### src/rtl/tff_mod_counter_if.sv
// Bus bundle for the modulo-N toggle-flip-flop counter. It groups the control
// inputs and the count/flag outputs.
//
// Handshake: this bundle has no valid/ready pair. The counter samples every
// control input on each rising clk edge. The master must hold en/up_dn/load/
// load_val stable around that edge. q and div_out are registered. tc is
// combinational from the registered q and the current en/load/up_dn.
interface tff_mod_counter_if #(
  parameter int WIDTH = 4
);
  logic             en;
  logic             up_dn;
  logic             load;
  logic [WIDTH-1:0] load_val;
  logic [WIDTH-1:0] q;
  logic             tc;
  logic             div_out;

  modport master (
    output en, up_dn, load, load_val,
    input  q, tc, div_out
  );

  modport slave (
    input  en, up_dn, load, load_val,
    output q, tc, div_out
  );
endinterface

### src/rtl/tff_mod_counter.sv
// Loadable modulo-MODULUS up/down counter built from a bank of T flip-flops.
// Each bit's T input comes from the lower bits and the direction. At the wrap
// point the T vector is overridden to land on 0 (up) or MODULUS-1 (down).
// A terminal-count flag and a divide-by-2*MODULUS square wave are produced
// alongside the count.
module tff_mod_counter #(
  parameter int WIDTH   = 4,
  parameter int MODULUS = 10
) (
  input  logic              clk,
  input  logic              rst_n,
  tff_mod_counter_if.slave  bus
);

  // Last legal count value, and the modulus widened by one bit.
  // The widening lets MODULUS == 2**WIDTH be compared against load_val.
  localparam logic [WIDTH-1:0] MAX_Q = WIDTH'(MODULUS - 1);
  localparam logic [WIDTH:0]   MOD_W = (WIDTH + 1)'(MODULUS);

  logic [WIDTH-1:0] q_q, q_d;
  logic             div_q, div_d;
  logic [WIDTH-1:0] t_vec;
  logic [WIDTH-1:0] load_clamped;
  logic             at_max, at_zero;
  logic             tc;

  assign at_max  = (q_q == MAX_Q);
  assign at_zero = (q_q == '0);

  // Terminal count: the next enabled edge is a wrap in the current direction.
  assign tc = bus.en & ~bus.load & (bus.up_dn ? at_max : at_zero);

  // Out-of-range load values saturate to the last legal count.
  assign load_clamped = ({1'b0, bus.load_val} < MOD_W) ? bus.load_val : MAX_Q;

  // Per-bit toggle enables. A bit flips when all lower bits are 1 (up) or all
  // lower bits are 0 (down). At the wrap, T is overridden to reach the target.
  always_comb begin
    logic run_and;
    logic run_nor;
    t_vec   = '0;
    run_and = 1'b1;
    run_nor = 1'b1;
    for (int i = 0; i < WIDTH; i++) begin
      t_vec[i] = bus.up_dn ? run_and : run_nor;
      run_and  = run_and & q_q[i];
      run_nor  = run_nor & ~q_q[i];
    end
    if (bus.up_dn && at_max) begin
      t_vec = q_q;
    end else if (!bus.up_dn && at_zero) begin
      t_vec = q_q ^ MAX_Q;
    end
  end

  // Next-state selection: load beats count, count beats hold.
  always_comb begin
    q_d   = q_q;
    div_d = div_q ^ tc;
    if (bus.load) begin
      q_d = load_clamped;
    end else if (bus.en) begin
      q_d = q_q ^ t_vec;
    end
  end

  // State registers with synchronous active-low reset.
  always_ff @(posedge clk) begin
    if (!rst_n) begin
      q_q   <= '0;
      div_q <= 1'b0;
    end else begin
      q_q   <= q_d;
      div_q <= div_d;
    end
  end

  assign bus.q       = q_q;
  assign bus.tc      = tc;
  assign bus.div_out = div_q;

endmodule

### src/flat_wrapper.sv
// flat-port wrapper written by rule: the top's interface ports become plain ports
module tff_mod_counter_flat 
#(
  parameter int WIDTH   = 4,
  parameter int MODULUS = 10
)
  (clk, rst_n, bus_en, bus_up_dn, bus_load, bus_load_val, bus_q, bus_tc, bus_div_out);
  tff_mod_counter_if #(.WIDTH(WIDTH)) bus_i ();
  input  logic clk;
  input  logic rst_n;
  input wire logic [$bits(bus_i.en)-1:0] bus_en;
  input wire logic [$bits(bus_i.up_dn)-1:0] bus_up_dn;
  input wire logic [$bits(bus_i.load)-1:0] bus_load;
  input wire logic [$bits(bus_i.load_val)-1:0] bus_load_val;
  output wire logic [$bits(bus_i.q)-1:0] bus_q;
  output wire logic [$bits(bus_i.tc)-1:0] bus_tc;
  output wire logic [$bits(bus_i.div_out)-1:0] bus_div_out;
  assign bus_i.en = bus_en;
  assign bus_i.up_dn = bus_up_dn;
  assign bus_i.load = bus_load;
  assign bus_i.load_val = bus_load_val;
  assign bus_q = bus_i.q;
  assign bus_tc = bus_i.tc;
  assign bus_div_out = bus_i.div_out;
  tff_mod_counter #(.WIDTH(WIDTH), .MODULUS(MODULUS)) u_core (.clk(clk), .rst_n(rst_n), .bus(bus_i));
endmodule
### config.mk
export PLATFORM = asap7
export DESIGN_NAME = tff_mod_counter_flat
export DESIGN_NICKNAME = d
export VERILOG_FILES = /design/src/rtl/tff_mod_counter_if.sv /design/src/rtl/tff_mod_counter.sv /design/src/flat_wrapper.sv
export SDC_FILE = /design/constraint.sdc
export NUM_CORES = 1
export LEC_CHECK = 0
export BUFFER_PORTS_ARGS = -buffer_cell BUFx2_ASAP7_75t_R
export CAP_MARGIN = 20
export CORE_AREA = 2 2 6.1 6.3
export CORNER = BC
export DETAILED_ROUTE_END_ITERATION = 8
export DIE_AREA = 0 0 8.1 8.3
export PLACE_DENSITY = 0.67
export SLEW_MARGIN = 20
export SYNTH_ARGS = -nofsm -noshare
export SYNTH_HDL_FRONTEND = slang
export SYNTH_SLANG_ARGS = --single-unit
### constraint.sdc
# times in ps, capacitances in fF
create_clock -name clk -period 351 [get_ports clk]
set_input_delay 52.65 -clock clk [delete_from_list [all_inputs] [get_ports clk]]
set_output_delay 52.65 -clock clk [all_outputs]
set_load 5 [all_outputs]
==> flow_metrics.py, run 1 <==
metrics = {
    "grt": {
        "grt_max_degree": 10,
        "grt_pass1_wl_um": 234,
        "first_global_vias": 543,
        "grt-ovfl-total": 0,
        "gr-usage-all-layers_pct": 2.73,
    },
    "synthesis": {
        "synth_top_area_cell": "DFFHQNx1",
        "synth_commonest_cells": "OA21x2, DFFHQNx1, INVx1, OA211x2",
        "netlist_instances": 56,
        "yosysMostFrequentCell": "OA21x2",
        "yosysWarnings": 1,
        "ys_seq_elements": 5,
        "synth_flop_cell": "DFFHQNx1",
        "netlist_area_um2": 6.85,
        "synthArstFlopShare_pct": 0,
        "netlist.area_leader.share_pct": 21.3,
        "syn_area_per_cell_um2": 0.122,
        "synthTopCellsByArea": "DFFHQNx1, OA21x2, OA211x2, AND3x1, AO21x1",
        "yosysUniqueCellTypes": 23,
        "yosysSeqAreaShare_pct": 21.3,
        "synth.net_count": 65,
    },
    "power_and_ir_drop": {
        "power_density_nw_per_um2": 9270,
        "cellLeakagePower_nw": 5.14,
        "ir_worst_vdd_mv": 2.30,
        "finalPower_mw": 0.0787,
    },
    "final_layout": {
        "final_layout_size_suffix_gt1_share_pct": 54.9,
        "n_fill_cell": 100,
        "diodes": 0,
        "seq_area_um2": 1.46,
        "multi_input_area_um2": 4.21,
        "syn_to_final_growth_pct": 23.8,
        "nets": 81,
    },
    "die": {
        "rows": 15,
        "io_pins": 15,
        "die_x_um": 8.10,
        "die_h_um": 8.30,
        "core_um2": 16.2,
        "initial_core_util_pct": 42.3,
        "dieArea_um2": 67.2,
    },
    "timing": {
        "max_freq_mhz": 4380,
        "relSlewSlack_pct": 74.1,
        "maxSlewViolCount": 0,
        "finClkSkew_ps": 0.966,
        "final_hold_viol_count": 0,
        "setup_ws_ps": 123,
        "worst_pin_slew_ps": 82.8,
        "tns_ps": 0,
        "fin_crit_sh_pct": 65.0,
        "setup_viol": 0,
        "period_minus_slack_ps": 228,
        "rsz0062_at_grt": "no",
    },
    "critical_path": {
        "end_kind": "primary output",
        "critPathKind": "reg2out",
        "cp.required_ps": 298,
        "cp.arrival_ps": 175,
        "cp_max_fo": 9,
        "start_kind": "flip-flop",
    },
    "placement": {
        "io_buffers": 14,
        "hpwl_um": 121,
        "dpl_worst_slack_ps": 146,
        "gp_congestion": 0.487,
    },
    "detailed_routing": {
        "drt_iter0_drc": 36,
        "vias": 542,
        "wl_um": 141,
        "drcViolationCount": 0,
        "drtAntennaViolNets": 0,
        "vias_per_cell": 5.37,
        "drt-pass1-iter-count": 3,
        "wire_per_inst_um": 1.40,
    },
    "run": {
        "maxCapViolCount": 0,
    },
    "cts": {
        "cts_hold_buf": 0,
        "clkLatencyLatePin_ps": 26,
        "cts_setup_buffers": 0,
        "cts.sink_count": 5,
        "path_clk_slew_ps": 9,
        "cts_tree": "built",
        "clockBufferDepth": 2,
        "cts_inserted_buffers": 3,
        "cts_root_buffer": "BUFx2",
        "cts_resized": 0,
        "cts_htree_levels": 1,
    },
    "status": {
        "status": "finished clean",
    },
    "hold_path": {
        "min_path_type": "in2reg",
    },
}
## where the power goes
group | leakage [nW] | switching [mW] | internal [mW]
sequential | 0.807 | 0.00406 | 0.0238
clock | 0.174 | 0.00886 | 0.0149
combinational | 4.16 | 0.0129 | 0.0142
total | 5.14 | 0.0258 | 0.0529
## layout make-up
class | instances | area share, %
Inverter | 10 | 7.39
Sequential cell | 5 | 17.2
Multi-Input combinational cell | 38 | 49.7
Tap cell | 30 | 10.3
Clock buffer | 4 | 3.44
Timing Repair Buffer | 14 | 12.0
## placed cells by master (no fill, tap or decap), types with 2 or more instances in the layout
cell,n
OR4x1,2
DFFHQNx1,5
OA211x2,5
AO32x1,3
BUFx2,18
OA21x2,6
INVx1,5
AO21x1,4
XNOR2x2,2
INVx2,2
XNOR2x1,2
AND3x1,4
INVx3,2
NAND2x1,3
## worst paths after layout
| path | startpoint | to | slack [ps] | depth (start not counted) |
|---|---|---|---|---|
| max | u_core.bus.q[0]$_SDFFE_PN0P_ | bus_tc | 123 | 4 |
| min | rst_n | u_core.bus.q[1]$_SDFFE_PN0P_ | 45 | 2 |
| max reg2reg | u_core.bus.q[0]$_SDFFE_PN0P_ | u_core.bus.q[3]$_SDFFE_PN0P_ | 181 | 5 |
| min reg2reg | u_core.bus.div_out$_SDFF_PN0_ | u_core.bus.div_out$_SDFF_PN0_ | 48 | 2 |
## flip-flops by register name, summed over array words and instances, names as in the netlist
signal              count
u_core.bus.q            4
u_core.bus.div_out      1
## through the flow
step / area, um2 / util, % / cells / hold WS (ps)
after global placement: 8.19 / 50.6 / 97 / 48.4
after CTS: 8.49 / 52.4 / 101 / 45.2
after floorplan: 6.85 / - / 56 / 46.4
after detailed placement: 8.19 / 50.6 / 97 / 47.4
after global routing: 8.49 / 52.4 / 101 / 45.0
final: 8.49 / 52.4 / 101 / 45.3
## worst max-delay path: stages (launching register included)
cell and delay [ps]:
DFFHQNx1 69, INVx8 10, AND3x4 20, OA211x2 25
BUFx2 21
## cell families (layout without fill, tap and decap cells)
logic type,after synthesis,count (layout),synth area share (%)
simple gates,15,15,22.3
xor+xnor,4,4,9.79
buf+inv,13,28,17.2
flops,5,5,21.3
compound gates,19,19,29.4
## metal layers
layer  GRT usage (%)  up-vias  routed length, um
M7                 0        -                  0
M6                 0        0                  0
M5              1.12        0                 10
M4              2.34       13                 15
M3              5.39       33                 68
M2              4.60      274                 46
M1                 -      222                  -
(Power assumes the default switching activity.)
==> run 2, diff against run 1 <==
Clock period 351 ps to 215 ps, I/O delays scaled along.
==> flow_metrics.py, run 2 (synthesis gave the netlist of run 1 again) <==
metrics = {
    "power_and_ir_drop": {
        "p_switching_mw": 0.0421,
        "p_int_mw": 0.0863,
        "combPwrFrac_pct": 34.5,
        "ir_worst_vdd_mv": 3.11,
        "cellLeakagePower_nw": 5.14,
        "clkPwrFrac_pct": 30.2,
        "power_density_nw_per_um2": 15100,
        "swShare_pct": 32.8,
        "seqPwrFrac_pct": 35.3,
    },
    "critical_path": {
        "cp.required_ps": 183,
        "crit_start": "u_core.bus.q[0]$_SDFFE_PN0P_",
        "start_kind": "flip-flop",
        "cp_max_fo": 9,
        "reg2regPathDepth": 5,
        "cp.arrival_ps": 173,
        "end_kind": "primary output",
        "rr_startpoint": "u_core.bus.q[0]$_SDFFE_PN0P_",
        "r2r_slack_ps": 47,
        "crit_end": "bus_tc",
        "critPathKind": "reg2out",
        "worstReg2RegEnd": "u_core.bus.q[3]$_SDFFE_PN0P_",
    },
    "cts": {
        "path_clk_slew_ps": 9,
        "clkLatencyLatePin_ps": 26,
        "cts_resized": 0,
        "cts_tree": "built",
        "cts_hold_buf": 0,
        "cts_htree_levels": 1,
        "cts_setup_buffers": 0,
        "cts_root_buffer": "BUFx2",
        "clockBufferDepth": 2,
        "cts.sink_count": 5,
        "cts_inserted_buffers": 3,
    },
    "final_layout": {
        "most-common-layout-cells": "BUFx2, OA21x2, INVx1, OA211x2, DFFHQNx1",
        "n_fill_cell": 96,
        "nets": 81,
        "largest_reg_flops": 4,
        "final_util_pct": 52.4,
        "final_layout_size_suffix_gt1_share_pct": 54.9,
        "mostFrequentLayoutCell": "BUFx2",
        "syn_to_final_growth_pct": 23.8,
        "diodes": 0,
    },
    "detailed_routing": {
        "wire_per_inst_um": 1.42,
        "wl_um": 143,
        "drcViolationCount": 0,
        "drt-pass1-iter-count": 2,
        "dr_wl_m4_um": 11,
        "wl_m2_um": 45,
        "dr_wl_m3_um": 68,
        "vias_per_cell": 5.53,
        "drtAntennaViolNets": 0,
        "vias": 559,
        "drt_iter0_drc": 16,
    },
    "grt": {
        "grt_max_degree": 10,
        "grt_pass1_wl_um": 241,
        "grt-ovfl-total": 0,
        "first_global_vias": 542,
        "gr-usage-all-layers_pct": 2.88,
    },
    "timing": {
        "max_freq_mhz": 4880,
        "period_minus_slack_ps": 205,
        "tns_ps": 0,
        "relSlewSlack_pct": 75.4,
        "fin_crit_sh_pct": 95.3,
        "worst_pin_slew_ps": 78.7,
        "maxSlewViolCount": 0,
        "hold_slack_ps": 25.9,
        "rsz0062_at_grt": "no",
        "final_hold_viol_count": 0,
        "setup_ws_ps": 10.2,
        "setup_viol": 0,
        "finClkSkew_ps": 0.949,
    },
    "run": {
        "maxCapViolCount": 0,
    },
    "hold_path": {
        "min_path_type": "in2reg",
        "hold_depth": 2,
    },
    "die": {
        "die_x_um": 8.10,
        "core_um2": 16.2,
        "io_pins": 15,
        "dieArea_um2": 67.2,
        "initial_core_util_pct": 42.3,
        "rows": 15,
        "die_h_um": 8.30,
    },
    "placement": {
        "io_buffers": 14,
        "dpl_worst_slack_ps": 39.3,
        "gp_congestion": 0.492,
        "hpwl_um": 120,
    },
    "status": {
        "status": "finished clean",
    },
}
==> run 2: through the flow <==
| step | cell area, um2 | power, mW | cells |
|---|---|---|---|
| 2_1_floorplan | 6.85 | 0.0838 | 56 |
| 3_3_place_gp | 8.19 | 0.0908 | 97 |
| 3_5_place_dp | 8.19 | 0.0905 | 97 |
| 4_1_cts | 8.49 | 0.129 | 101 |
| 5_1_grt | 8.49 | 0.133 | 101 |
| 6_report | 8.49 | 0.128 | 101 |
==> run 2: routing by layer <==
metal | vias to the layer above | GRT usage, % | part of all wire [%]
M6 | 0 | 0 | 0
M7 | - | 0 | 0
M2 | 288 | 4.66 | 31
M5 | 0 | 2.12 | 12
M1 | 222 | - | -
M4 | 16 | 1.80 | 7.7
M3 | 33 | 5.66 | 48
==> run 2: how the worst min path moves through the flow <==
stage	startpoint	to	slack [ps]
global route	rst_n	u_core.bus.q[1]$_SDFFE_PN0P_	25
finish	rst_n	u_core.bus.q[1]$_SDFFE_PN0P_	26
detailed placement	u_core.bus.div_out$_SDFF_PN0_	u_core.bus.div_out$_SDFF_PN0_	48
global placement	u_core.bus.div_out$_SDFF_PN0_	u_core.bus.div_out$_SDFF_PN0_	48
floorplan	rst_n	u_core.bus.q[1]$_SDFFE_PN0P_	32
CTS	rst_n	u_core.bus.q[1]$_SDFFE_PN0P_	25
==> run 2: power by group through the flow <==
| stage | clock (mW) | sequential (mW) | combinational (mW) |
|---|---|---|---|
| after floorplan | 0 | 0.0427 | 0.0410 |
| after global placement | 0 | 0.0461 | 0.0447 |
| after global routing | 0.0414 | 0.0455 | 0.0463 |
| after CTS | 0.0390 | 0.0453 | 0.0445 |
| after detailed placement | 0 | 0.0461 | 0.0444 |
| final | 0.0387 | 0.0453 | 0.0444 |
==> run 2: final cells by class <==
| type | instances | area (um2) | share of cell area (%) |
|---|---|---|---|
| multi-input cells | 38 | 4.21 | 49.7 |
| flip-flops and latches | 5 | 1.46 | 17.2 |
| well taps | 30 | 0.875 | 10.3 |
| inverters | 10 | 0.627 | 7.39 |
| repair buffers | 14 | 1.02 | 12.0 |
| clock buffers | 4 | 0.292 | 3.44 |
==> run 2: worst max-delay path, cell delays in order (launching register included) <==
cell and delay, ps:
DFFHQNx1 69, INVx8 10, AND3x4 19, OA211x2 25
BUFx2 21
